**config.mk**
```make
export PLATFORM = asap7
export DESIGN_NAME = sat_counter
export DESIGN_NICKNAME = d
export VERILOG_FILES = /design/src/rtl/sat_counter.sv
export SDC_FILE = /design/constraint.sdc
export NUM_CORES = 1
export LEC_CHECK = 0
export ABC_AREA = 1
export BUFFER_PORTS_ARGS = -buffer_cell BUFx2_ASAP7_75t_R
export CAP_MARGIN = 20
export CORE_MARGIN = 0.75
export CORE_UTILIZATION = 41
export CORNER = TC
export DETAILED_ROUTE_END_ITERATION = 10
export GPL_TIMING_DRIVEN = 0
export PLACE_DENSITY = 0.59
export SLEW_MARGIN = 15
export SYNTH_ARGS = -nofsm -noshare
export SYNTH_HDL_FRONTEND = slang
export SYNTH_SLANG_ARGS = --single-unit
export TNS_END_PERCENT = 5
```
**constraint.sdc**
```tcl
# times in ps, capacitances in fF
create_clock -name clk -period 300 [get_ports clk]
set_clock_uncertainty 15 [all_clocks]
set_input_delay 45 -clock clk [delete_from_list [all_inputs] [get_ports clk]]
set_output_delay 45 -clock clk [all_outputs]
set_load 10 [all_outputs]
```
**src/rtl/sat_counter.sv**
```systemverilog
// Saturating up-counter.
//   clk, rst : clock, synchronous active-high reset
//   inc      : count enable; ignored once the counter is all ones
//   cnt      : current count, W bits
module sat_counter #(
  parameter int W = 8
) (
  input  logic         clk,
  input  logic         rst,
  input  logic         inc,
  output logic [W-1:0] cnt
);

  always_ff @(posedge clk) begin
    if (rst)                   cnt <= '0;
    else if (inc && cnt != '1) cnt <= cnt + 1'b1;
  end

endmodule

```
# Yosys cells after proc, flatten, opt, wreduce, memory -nomap -nowiden
# Index checks and enable logic that the tools add are counted.
[word_totals] register_bits=8 latch_bits=0 ramBits=0 mem_bits_ro=0 in_bits=3 wordCells=4 n_memories=0
[classes] add_sub_neg=1 n_mul=0 div_mod_pow=0 n_lt_le_gt_ge=0 n_eq_ne=1 shift=0 muxes=0 bitwise_logic=0 n_reduce_logical=1
[op_table] cell="8-bit by 1-bit adder with 8-bit output, second input constant" n=1
[op_table] cell="8-bit != test, second input constant" n=1
[op_table] cell="1-bit logical AND" n=1

# Longest topological paths before layout
# Gate-level depths: netlist of run 1.
[logic_depth] ltp_word=2 ltp_mapped=7 depth_no_buf=6

# Least setup slack after synthesis of run 1
# No wires, ideal clock.
[synth_path] path_kind="flip-flop to flip-flop" start="register cnt[3]" end="register cnt[7]" arrival_ps=193.2 required_ps=267.0 slack_ps=73.8 stages_incl_launch_ff=5 n_path_buf=0 period_less_slack_ps=226.2 cell_sequence="DFFHQNx1 > INVx1 > AND3x1 > AO21x1 > AND2x2"
[synth_via] elab_chain_cells=2
[synth_lines] element="start: declaration" line="11" source="output logic [W-1:0] cnt"
[synth_lines] element="start signal: assignment" line="16" source="else if (inc && cnt != '1) cnt <= cnt + 1'b1;"
[synth_lines] element="branches (longest 2 deep; another with 8-bit by 1-bit adder with 8-bit output)"
# Several ways; the timed one is not identified.
# A chain may end at the register's enable or synchronous reset.

# Final worst setup path of run 1
[layout_path] start="register cnt[2]" end="output port cnt[2]"
# No word-level cell between the ends.

==> flow_summary.ini, run 1 <==
[outcome]
outcome = complete, no violations

[cells_and_area]
layout_top_registers = cnt (8)
final_layout_size_suffix_gt1_frac = 0.395
antenna_cells = 0
design.final.nets = 81
largest_register_ffs = 8
max_flop_register = cnt
syn_to_final_growth_pct = 23.6

[synth]
mappedNetlistArea_um2 = 7.96
synthesis.instances = 63
ys_seq_area_frac = 0.293
synth_seq_cells = 8
yosysWarningCount = 1
postSynthAreaPerCell_um2 = 0.126
syn_nets = 66
synth_top_area_frac = 0.293
synth_top_area_cell = DFFHQNx1
yosys-top-cells-area = DFFHQNx1 (29%), NOR2x1 (9.9%), NOR2x2 (9.2%)
yosys.cell_types.count = 19

[route]
vias = 526
viasPerCell = 4.87
drt-wirelength-per-cell_um = 1.06
routed_wl_um = 114
number_of_optimization_iterations_in_the_first_detailed_route_pass = 2
ant_nets = 0
drcViolationCount = 0
drtIter0Drc = 5

[power]
power.leakage_nw = 8.12
power.density_mw_per_mm2 = 6520
power.ir.vdd_worst_uv = 1720

[timing]
worst_pin_slew_ps = 55.3
post-route-period-util = 0.784
finalMaxSlewViolations = 0
setup_viol = 0
timing.final.crit_period_ps = 235
max_freq_mhz = 4250
timing.final.hold_violations = 0
setup_slack_ps = 64.9
grt_setup_unrepaired = false
fin_tns_setup_ps = 0
slew_headroom = 0.827

[critical_path]
cell_by_cell_trace_of_the_critical_path = INVx1 > BUFx2
critical_path.startpoint_type = register
timing.critical_path.to = cnt[2]
timing.critical_path.slowest_cell_delay_ps = 71
worst_r2r_endpoint = cnt[2]$_SDFFE_PP0P_
worst_setup_path_end_kind = output pin
reg2regPathDepth = 5
r2r_setup_slack_ps = 85
critical_path_required_ps = 240
cpMaxStageDelayCell = DFFHQNx1
worstSetupStartpoint = cnt[2]$_SDFFE_PP0P_
critPathArrivalTime_ps = 175
crit-reg2reg-launch = cnt[5]$_SDFFE_PP0P_
worst_path_maximum_fanout = 5
worst_setup_path_class = reg2out

[clocking]
clkTransAtPathRegs_ps = 15
postCtsSetupRepairBufs = 0
clkLatencyLatePin_ps = 38
clkSinkCount = 8
cts.repair.resized = 0
tritoncts_clock_tree = done
cts_made_buffers = 3
hold_buffers = 0
clock_tree.buffer_depth = 2
cts-htree-levels = 1
cts-root-buf = BUFx2

[placed_design]
place.port_buffers = 10
gpl.final_weighted_congestion = 0.467
dp_hpwl_um = 97
placement.setup.worst_slack_ps = 78.4

[floorplan]
boundaryPins = 11
die_w_um = 5.91
floorplan.initialDensity = 0.421
die_h_um = 5.91
core-area_um2 = 18.9
fp.dieArea_um2 = 34.9
core.rowCount = 16

[global_route]
m2_usage = 0.0994
globalRouteTotalUtil = 0.0476
grt_pass1_vias = 508
grt_use_m3 = 0.0790
globalRoute.busiestLayer = M2
grt_pass1_wl_um = 199
globalRoute.totalOverflow = 0
grt_max_degree = 6
global_route.usage.m4 = 0.0222

[job]
timing.max_cap.violations = 0

[worst_hold_path]
min_path_type = in2reg
hold_path.startpoint = rst
-- layout by cell type (no fill, tap or decap) --
master / count
OA21x2: 1
AND2x2: 2
NOR3x1: 4
AOI21x1: 2
DFFHQNx1: 8
INVx1: 10
NAND2x1: 3
AND2x4: 1
NAND2x2: 4
AND4x1: 1
OA211x2: 1
OAI21x1: 4
BUFx2: 13
AND3x1: 1
NOR2x1: 9
AO21x1: 4
NOR2x2: 5
AND3x4: 1
BUFx6f: 1
INVx2: 1
-- synthesized netlist by cell type (all sizes together) --
| library cell | n |
|---|---|
| NOR3 | 4 |
| NAND2 | 7 |
| AND2 | 3 |
| AND3 | 2 |
| OAI21 | 4 |
| AOI21 | 2 |
| AND4 | 1 |
| AO21 | 4 |
| INV | 11 |
| BUF | 1 |
| DFFHQN | 8 |
| OA211 | 1 |
| NOR2 | 14 |
| OA21 | 1 |
-- layer usage --
layer,wire [um],part of all wire
M7,0,0
M6,0,0
M5,7,0.061
M4,6,0.053
M3,51,0.45
M2,48,0.42
-- through the flow --
step | instance area (um^2) | total power, W | hold WS, ps | utilization | cells
global placement | 9.62 | 0.0000439 | 53.7 | 0.509 | 105
floorplan | 7.96 | 0.0000417 | 30.5 | - | 63
CTS | 9.84 | 0.0000644 | 12.3 | 0.521 | 108
detailed placement | 9.62 | 0.0000439 | 53.5 | 0.509 | 105
finish | 9.84 | 0.0000642 | 13.7 | 0.521 | 108
global route | 9.84 | 0.0000663 | 12.4 | 0.521 | 108
-- final cells by class --
type / count / area (um^2)
Sequential cell: 8 / 2.33
Multi-Input combinational cell: 43 / 4.99
Inverter: 11 / 0.496
Fill cell: 112 / 9.05
Clock buffer: 3 / 0.219
Timing Repair Buffer: 10 / 0.729
Tap cell: 32 / 0.933
Buffer: 1 / 0.146
-- worst max-delay path, delay by kind of cell (launching register included) --
kind / cells / cell delay, ps
buf+inv: 2 / 65
flops: 1 / 71
-- power by group --
group	switching [W]	internal (W)	total [W]
sequential	0.000000690	0.0000325	0.0000332
clock	0.0000111	0.0000102	0.0000214
combinational	0.00000651	0.00000313	0.00000964
-- how the worst min path moves through the flow --
stage / to / slack [ps] / cells past startpoint
finish: cnt[5]$_SDFFE_PP0P_ / 14 / 2
floorplan: cnt[5]$_SDFFE_PP0P_ / 30 / 1
global placement: cnt[0]$_SDFFE_PP0P_ / 54 / 2
global route: cnt[5]$_SDFFE_PP0P_ / 12 / 2
CTS: cnt[5]$_SDFFE_PP0P_ / 12 / 2
detailed placement: cnt[0]$_SDFFE_PP0P_ / 54 / 2
-- cell families (layout without fill, tap and decap cells) --
group           Yosys count  after routing  synth area share
compound gates           12             12             0.159
buf+inv                  12             25            0.0806
flops                     8              8             0.293
simple gates             31             31             0.467
Power figures use the tool's default switching activity.
==> run 2, diff against run 1 <==
Clock period 300 ps to 220 ps, I/O delays scaled along.
==> run 2 against run 1 <==
Against the previous run: die area stayed put; sequential share of layout area is 0.77 points lower; non-clock buffer count is 3 higher; worst hold slack worse by 0.91 ps; total power is 38% higher; core utilization is 2.1 points higher; clock-buffer cell count stayed put; cell area is 4.0% higher; final cell count is 2.8% higher; largest power group unchanged.
==> flow_summary.ini, run 2 (synthesized netlist as in run 1, its figures left out) <==
[critical_path]
worst_setup_path_end_kind = register
critical_path_required_ps = 231
critPathArrivalTime_ps = 225
worstSetupStartpoint = cnt[5]$_SDFFE_PP0P_
reg2regPathDepth = 6
worst_path_maximum_fanout = 4
worst_setup_path_class = reg2reg
critical_path.startpoint_type = register
crit-reg2reg-launch = cnt[5]$_SDFFE_PP0P_

[route]
viasPerCell = 4.96
drtIter0Drc = 4
drt-wirelength-per-cell_um = 1.11
vias = 551
drcViolationCount = 0
routed_wl_um = 123
number_of_optimization_iterations_in_the_first_detailed_route_pass = 2
ant_nets = 0

[timing]
grt_setup_unrepaired = true
setup_viol = 0
timing.final.crit_period_ps = 214
post-route-period-util = 0.975
max_freq_mhz = 4660
finalMaxSlewViolations = 0
fin_tns_setup_ps = 0
timing.final.hold_violations = 0
worst_pin_slew_ps = 54.6
slew_headroom = 0.829

[power]
power.ir.vdd_worst_uv = 2360
power.density_mw_per_mm2 = 8630
power.leakage_nw = 9.11
power_frac_seq = 0.511
power.clock.fraction = 0.330
switchingPower_w = 0.0000252
power.total_w = 0.0000883
switching_power_share_of_the_total = 0.285
internal-power_w = 0.0000632
comb_power_share = 0.159

[clocking]
clkTransAtPathRegs_ps = 16
clkSinkCount = 8
cts-htree-levels = 1
tritoncts_clock_tree = done
clock_tree.buffer_depth = 2
cts-root-buf = BUFx2
cts_made_buffers = 3
clkLatencyLatePin_ps = 38

[worst_hold_path]
min_path_type = in2reg
hold_depth = 3
hold_path.startpoint = inc

[placed_design]
gpl.final_weighted_congestion = 0.467
place.port_buffers = 10
dp_hpwl_um = 98.3
dpl.cell_count = 105

[global_route]
grt_max_degree = 6
grt_pass1_wl_um = 215
globalRouteTotalUtil = 0.0517
globalRoute.totalOverflow = 0
grt_pass1_vias = 542

[cells_and_area]
syn_to_final_growth_pct = 28.6
antenna_cells = 0
layout_top_registers = cnt (8)
fin_cells = 111
final_layout_size_suffix_gt1_frac = 0.456
largest_register_ffs = 8
design.final.nets = 84
max_flop_register = cnt
most_used_cells_in_the_layout_excluding_fill_and_tap_cells = NOR2x1 (9), BUFx2 (9), INVx1 (8)

[floorplan]
fp.dieArea_um2 = 34.9
boundaryPins = 11
die_h_um = 5.91
core.rowCount = 16
die_w_um = 5.91
floorplan.initialDensity = 0.421
core-area_um2 = 18.9

[job]
timing.max_cap.violations = 0

[outcome]
outcome = complete, no violations
==> run 2: power by group through the flow <==
stage                     Sequential (W)  Clock [W]  Combinational (W)
after floorplan                0.0000466          0          0.0000102
after global placement         0.0000466          0          0.0000132
after detailed placement       0.0000466          0          0.0000133
after CTS                      0.0000452  0.0000295          0.0000138
after global routing           0.0000451  0.0000322          0.0000145
final                          0.0000452  0.0000291          0.0000140
==> run 2: path summary, 6_finish.rpt <==
kind         slack (ps)                  end
min reg2reg          54  cnt[0]$_SDFFE_PP0P_
max reg2reg           6  cnt[3]$_SDFFE_PP0P_
min                  13  cnt[0]$_SDFFE_PP0P_
max                   6  cnt[3]$_SDFFE_PP0P_
==> run 2: area by class of cell <==
cell class | count | area, um^2
multi-input combinational | 43 | 4.99
tap | 32 | 0.933
clock buffer | 3 | 0.219
fill | 104 | 8.66
sequential | 8 | 2.35
buffer | 1 | 0.146
timing repair buffer | 13 | 1.08
inverter | 11 | 0.525
==> run 2: timing repair <==
action / CTS / global route
resized for setup: 2 / 5
cloned: 0 / 0
hold buffers: 1 / 0
setup endpoints to repair: 4 / 6
hold endpoints to repair: 1 / 0
setup buffers: 1 / 1
pin swaps: 1 / 0
==> run 2: worst max-delay path: stages, from the launching register on <==
cell and delay, ps:
DFFHQNx1 68, NOR2x1 32, NAND2x2 27, NOR2x2 21, OAI21x1 16, NAND2x1 11, NOR2x1 11
==> run 2: per-layer routing <==
layer | vias to the layer above | global-route usage | wire length [um]
M7 | - | 0 | 0
M6 | 0 | 0 | 0
M5 | 0 | 0.0359 | 5
M4 | 12 | 0.0197 | 7
M3 | 18 | 0.0914 | 58
M2 | 291 | 0.110 | 52
M1 | 230 | - | -
==> run 2: stage by stage <==
| stage | setup WS (ps) | utilization | hold slack [ps] | area, um^2 |
|---|---|---|---|---|
| 4_1_cts | 1.63 | 0.532 | 13.0 | 10.1 |
| 6_report | 5.51 | 0.542 | 12.8 | 10.2 |
| 3_3_place_gp | -3.64 | 0.511 | 41.7 | 9.65 |
| 5_1_grt | -4.74 | 0.542 | 10.9 | 10.2 |
| 2_1_floorplan | 1.03 | - | 18.5 | 7.99 |
| 3_5_place_dp | -4.15 | 0.511 | 42.4 | 9.65 |
==> run 3, diff against run 2 <==
Settings changed: PLACE_DENSITY 0.59 to 0.61.
Clock period 220 ps to 185 ps, I/O delays scaled along.
==> run 3 against run 2 <==
Against the previous run: the flow now finishes with violations (negative setup slack); sequential power rose by 19%; final cell count rose by 1.8%; total power rose by 22%; wire length rose by 1.6%; die area did not move; global-route usage rose by 0.13 points; non-clock buffer count rose by 2; first-iteration DRC count rose by 75%; critical path depth did not move; clock power rose by 22%; combinational power rose by 29%; largest cell class unchanged; highest routed layer unchanged.
==> flow_summary.ini, run 3 (synthesized netlist as in run 1, its figures left out) <==
[route]
vias = 552
detailroute.wirelength.m3_um = 66
m2_length_um = 47
viasPerCell = 4.88
number_of_optimization_iterations_in_the_first_detailed_route_pass = 3
drt-wirelength-per-cell_um = 1.11
routed_wl_um = 125
drtIter0Drc = 7
drcViolationCount = 0
wire_length_on_m4_um = 5
ant_nets = 0

[floorplan]
core.rowCount = 16
boundaryPins = 11
fp.dieArea_um2 = 34.9
die_h_um = 5.91
die_w_um = 5.91
floorplan.initialDensity = 0.421
core-area_um2 = 18.9

[critical_path]
critical_path.startpoint_type = register
crit-reg2reg-launch = cnt[4]$_SDFFE_PP0P_
critical_path_required_ps = 195
timing.critical_path.slowest_cell_delay_ps = 71
cpMaxStageDelayCell = DFFHQNx1
worst_r2r_endpoint = cnt[0]$_SDFFE_PP0P_
r2r_setup_slack_ps = -25
critical_path.most_common_cell = OAI21x1
cell_by_cell_trace_of_the_critical_path = NOR2x2 > NAND2x2 > BUFx3 > OAI21x1 > OAI21x1 > AOI21x1
cp_num_buf_inv = 1
cp_top_family = flip-flops
worst_setup_path_end_kind = register
worst_setup_path_class = reg2reg
reg2regPathDepth = 6
critPathArrivalTime_ps = 220
worst_path_maximum_fanout = 4

[clocking]
cts-htree-levels = 1
clkTransAtPathRegs_ps = 18
clock_tree.buffer_depth = 2
cts-root-buf = BUFx2
cts_made_buffers = 3
tritoncts_clock_tree = done
clkSinkCount = 8
clkLatencyLatePin_ps = 38

[placed_design]
place.port_buffers = 10
dp_hpwl_um = 101
total_placed_instance_area_um2 = 9.67
placement.setup.worst_slack_ps = -36.3
dpl.cell_count = 105
gpl.final_weighted_congestion = 0.509

[worst_hold_path]
hold_path.startpoint = inc
holdPathEnd = cnt[0]$_SDFFE_PP0P_
min_path_type = in2reg
hold_depth = 3

[cells_and_area]
fin_cells = 113
most_used_cells_in_the_layout_excluding_fill_and_tap_cells = BUFx6f (9), INVx2 (7), NOR2x2 (7), NOR2x1 (7)
max_flop_register = cnt
layout_commonest_cell = BUFx6f
final_layout_size_suffix_gt1_frac = 0.568
design.final.nets = 86
largest_register_ffs = 8
antenna_cells = 0
finish.instance_area_um2 = 11.1
layout_top_registers = cnt (8)
syn_to_final_growth_pct = 39.6

[timing]
timing.final.hold_violations = 0
max_freq_mhz = 4760
slew_headroom = 0.832
worst_pin_slew_ps = 53.7
setup_slack_ps = -25.1
finalMaxSlewViolations = 0
grt_setup_unrepaired = true
post-route-period-util = 1.14
fin_tns_setup_ps = -225
setup_viol = 15
timing.final.crit_period_ps = 210

[global_route]
grt_pass1_vias = 566
grt_pass1_wl_um = 224
grt_max_degree = 6
globalRoute.totalOverflow = 0
globalRouteTotalUtil = 0.0530

[outcome]
failed_checks = negative setup slack
outcome = complete, but fails checks

[power]
power.density_mw_per_mm2 = 9660
power.total_w = 0.000107
power.ir.vdd_worst_uv = 3560
power.leakage_nw = 11.5

[job]
timing.max_cap.violations = 0
==> run 3: cell count changes in the layout (fill, tap and decap cells not counted), moves of 2 or more <==
cell	delta
BUFx6f	+8
INVx1	-5
INVx2	+4
BUFx2	-3
BUFx3	-2
NOR2x1	-2
NOR2x2	+2
==> run 3: worst reg2reg max path, stage delays in order (launching register included) <==
cell,delay (ps)
DFFHQNx1,71
NOR2x2,25
NAND2x2,18
BUFx3,23
OAI21x1,16
OAI21x1,14
AOI21x1,15
==> run 3: worst max-delay path by stage <==
stage	start	to	cells past startpoint	slack [ps]
floorplan	cnt[2]$_SDFFE_PP0P_	cnt[4]$_SDFFE_PP0P_	5	-26
global placement	cnt[5]$_SDFFE_PP0P_	cnt[2]$_SDFFE_PP0P_	5	-35
detailed placement	cnt[5]$_SDFFE_PP0P_	cnt[2]$_SDFFE_PP0P_	5	-36
CTS	cnt[4]$_SDFFE_PP0P_	cnt[0]$_SDFFE_PP0P_	6	-27
global route	cnt[4]$_SDFFE_PP0P_	cnt[0]$_SDFFE_PP0P_	6	-32
finish	cnt[4]$_SDFFE_PP0P_	cnt[0]$_SDFFE_PP0P_	6	-25
==> run 3: timing repair <==
| item | 4_1_cts | 5_1_grt |
|---|---|---|
| endpoints found under the hold margin | 1 | 0 |
| resized for setup | 27 | 6 |
| setup buffers | 3 | 1 |
| pin swaps | 3 | 5 |
| hold buffers | 1 | 0 |
| setup endpoints to repair | 16 | 16 |
==> run 3: power by group <==
part           total [W]  internal [W]  switching [W]
Sequential     0.0000539     0.0000526     0.00000125
Combinational  0.0000180    0.00000688      0.0000111
Clock          0.0000355     0.0000166      0.0000189
Total           0.000107     0.0000762      0.0000312
==> run 3: area by class of cell <==
type	count	area (um^2)
Clock buffer	3	0.219
Sequential cell	8	2.36
Tap cell	32	0.933
Timing Repair Buffer	15	1.74
Inverter	11	0.612
Fill cell	112	7.79
Multi-Input combinational cell	43	5.10
Buffer	1	0.146
==> run 3: per-layer routing <==
metal / track usage / part of all wire
M2: 0.0951 / 0.38
M4: 0.0222 / 0.040
M3: 0.110 / 0.53
M6: 0 / 0
M7: 0 / 0
M5: 0.0321 / 0.040
==> run 3: metrics by stage <==
stage               utilization  hold slack, ps
floorplan                     -            13.2
global placement          0.512            36.7
detailed placement        0.512            37.1
CTS                       0.575            7.69
global route              0.588            6.63
finish                    0.588            7.33
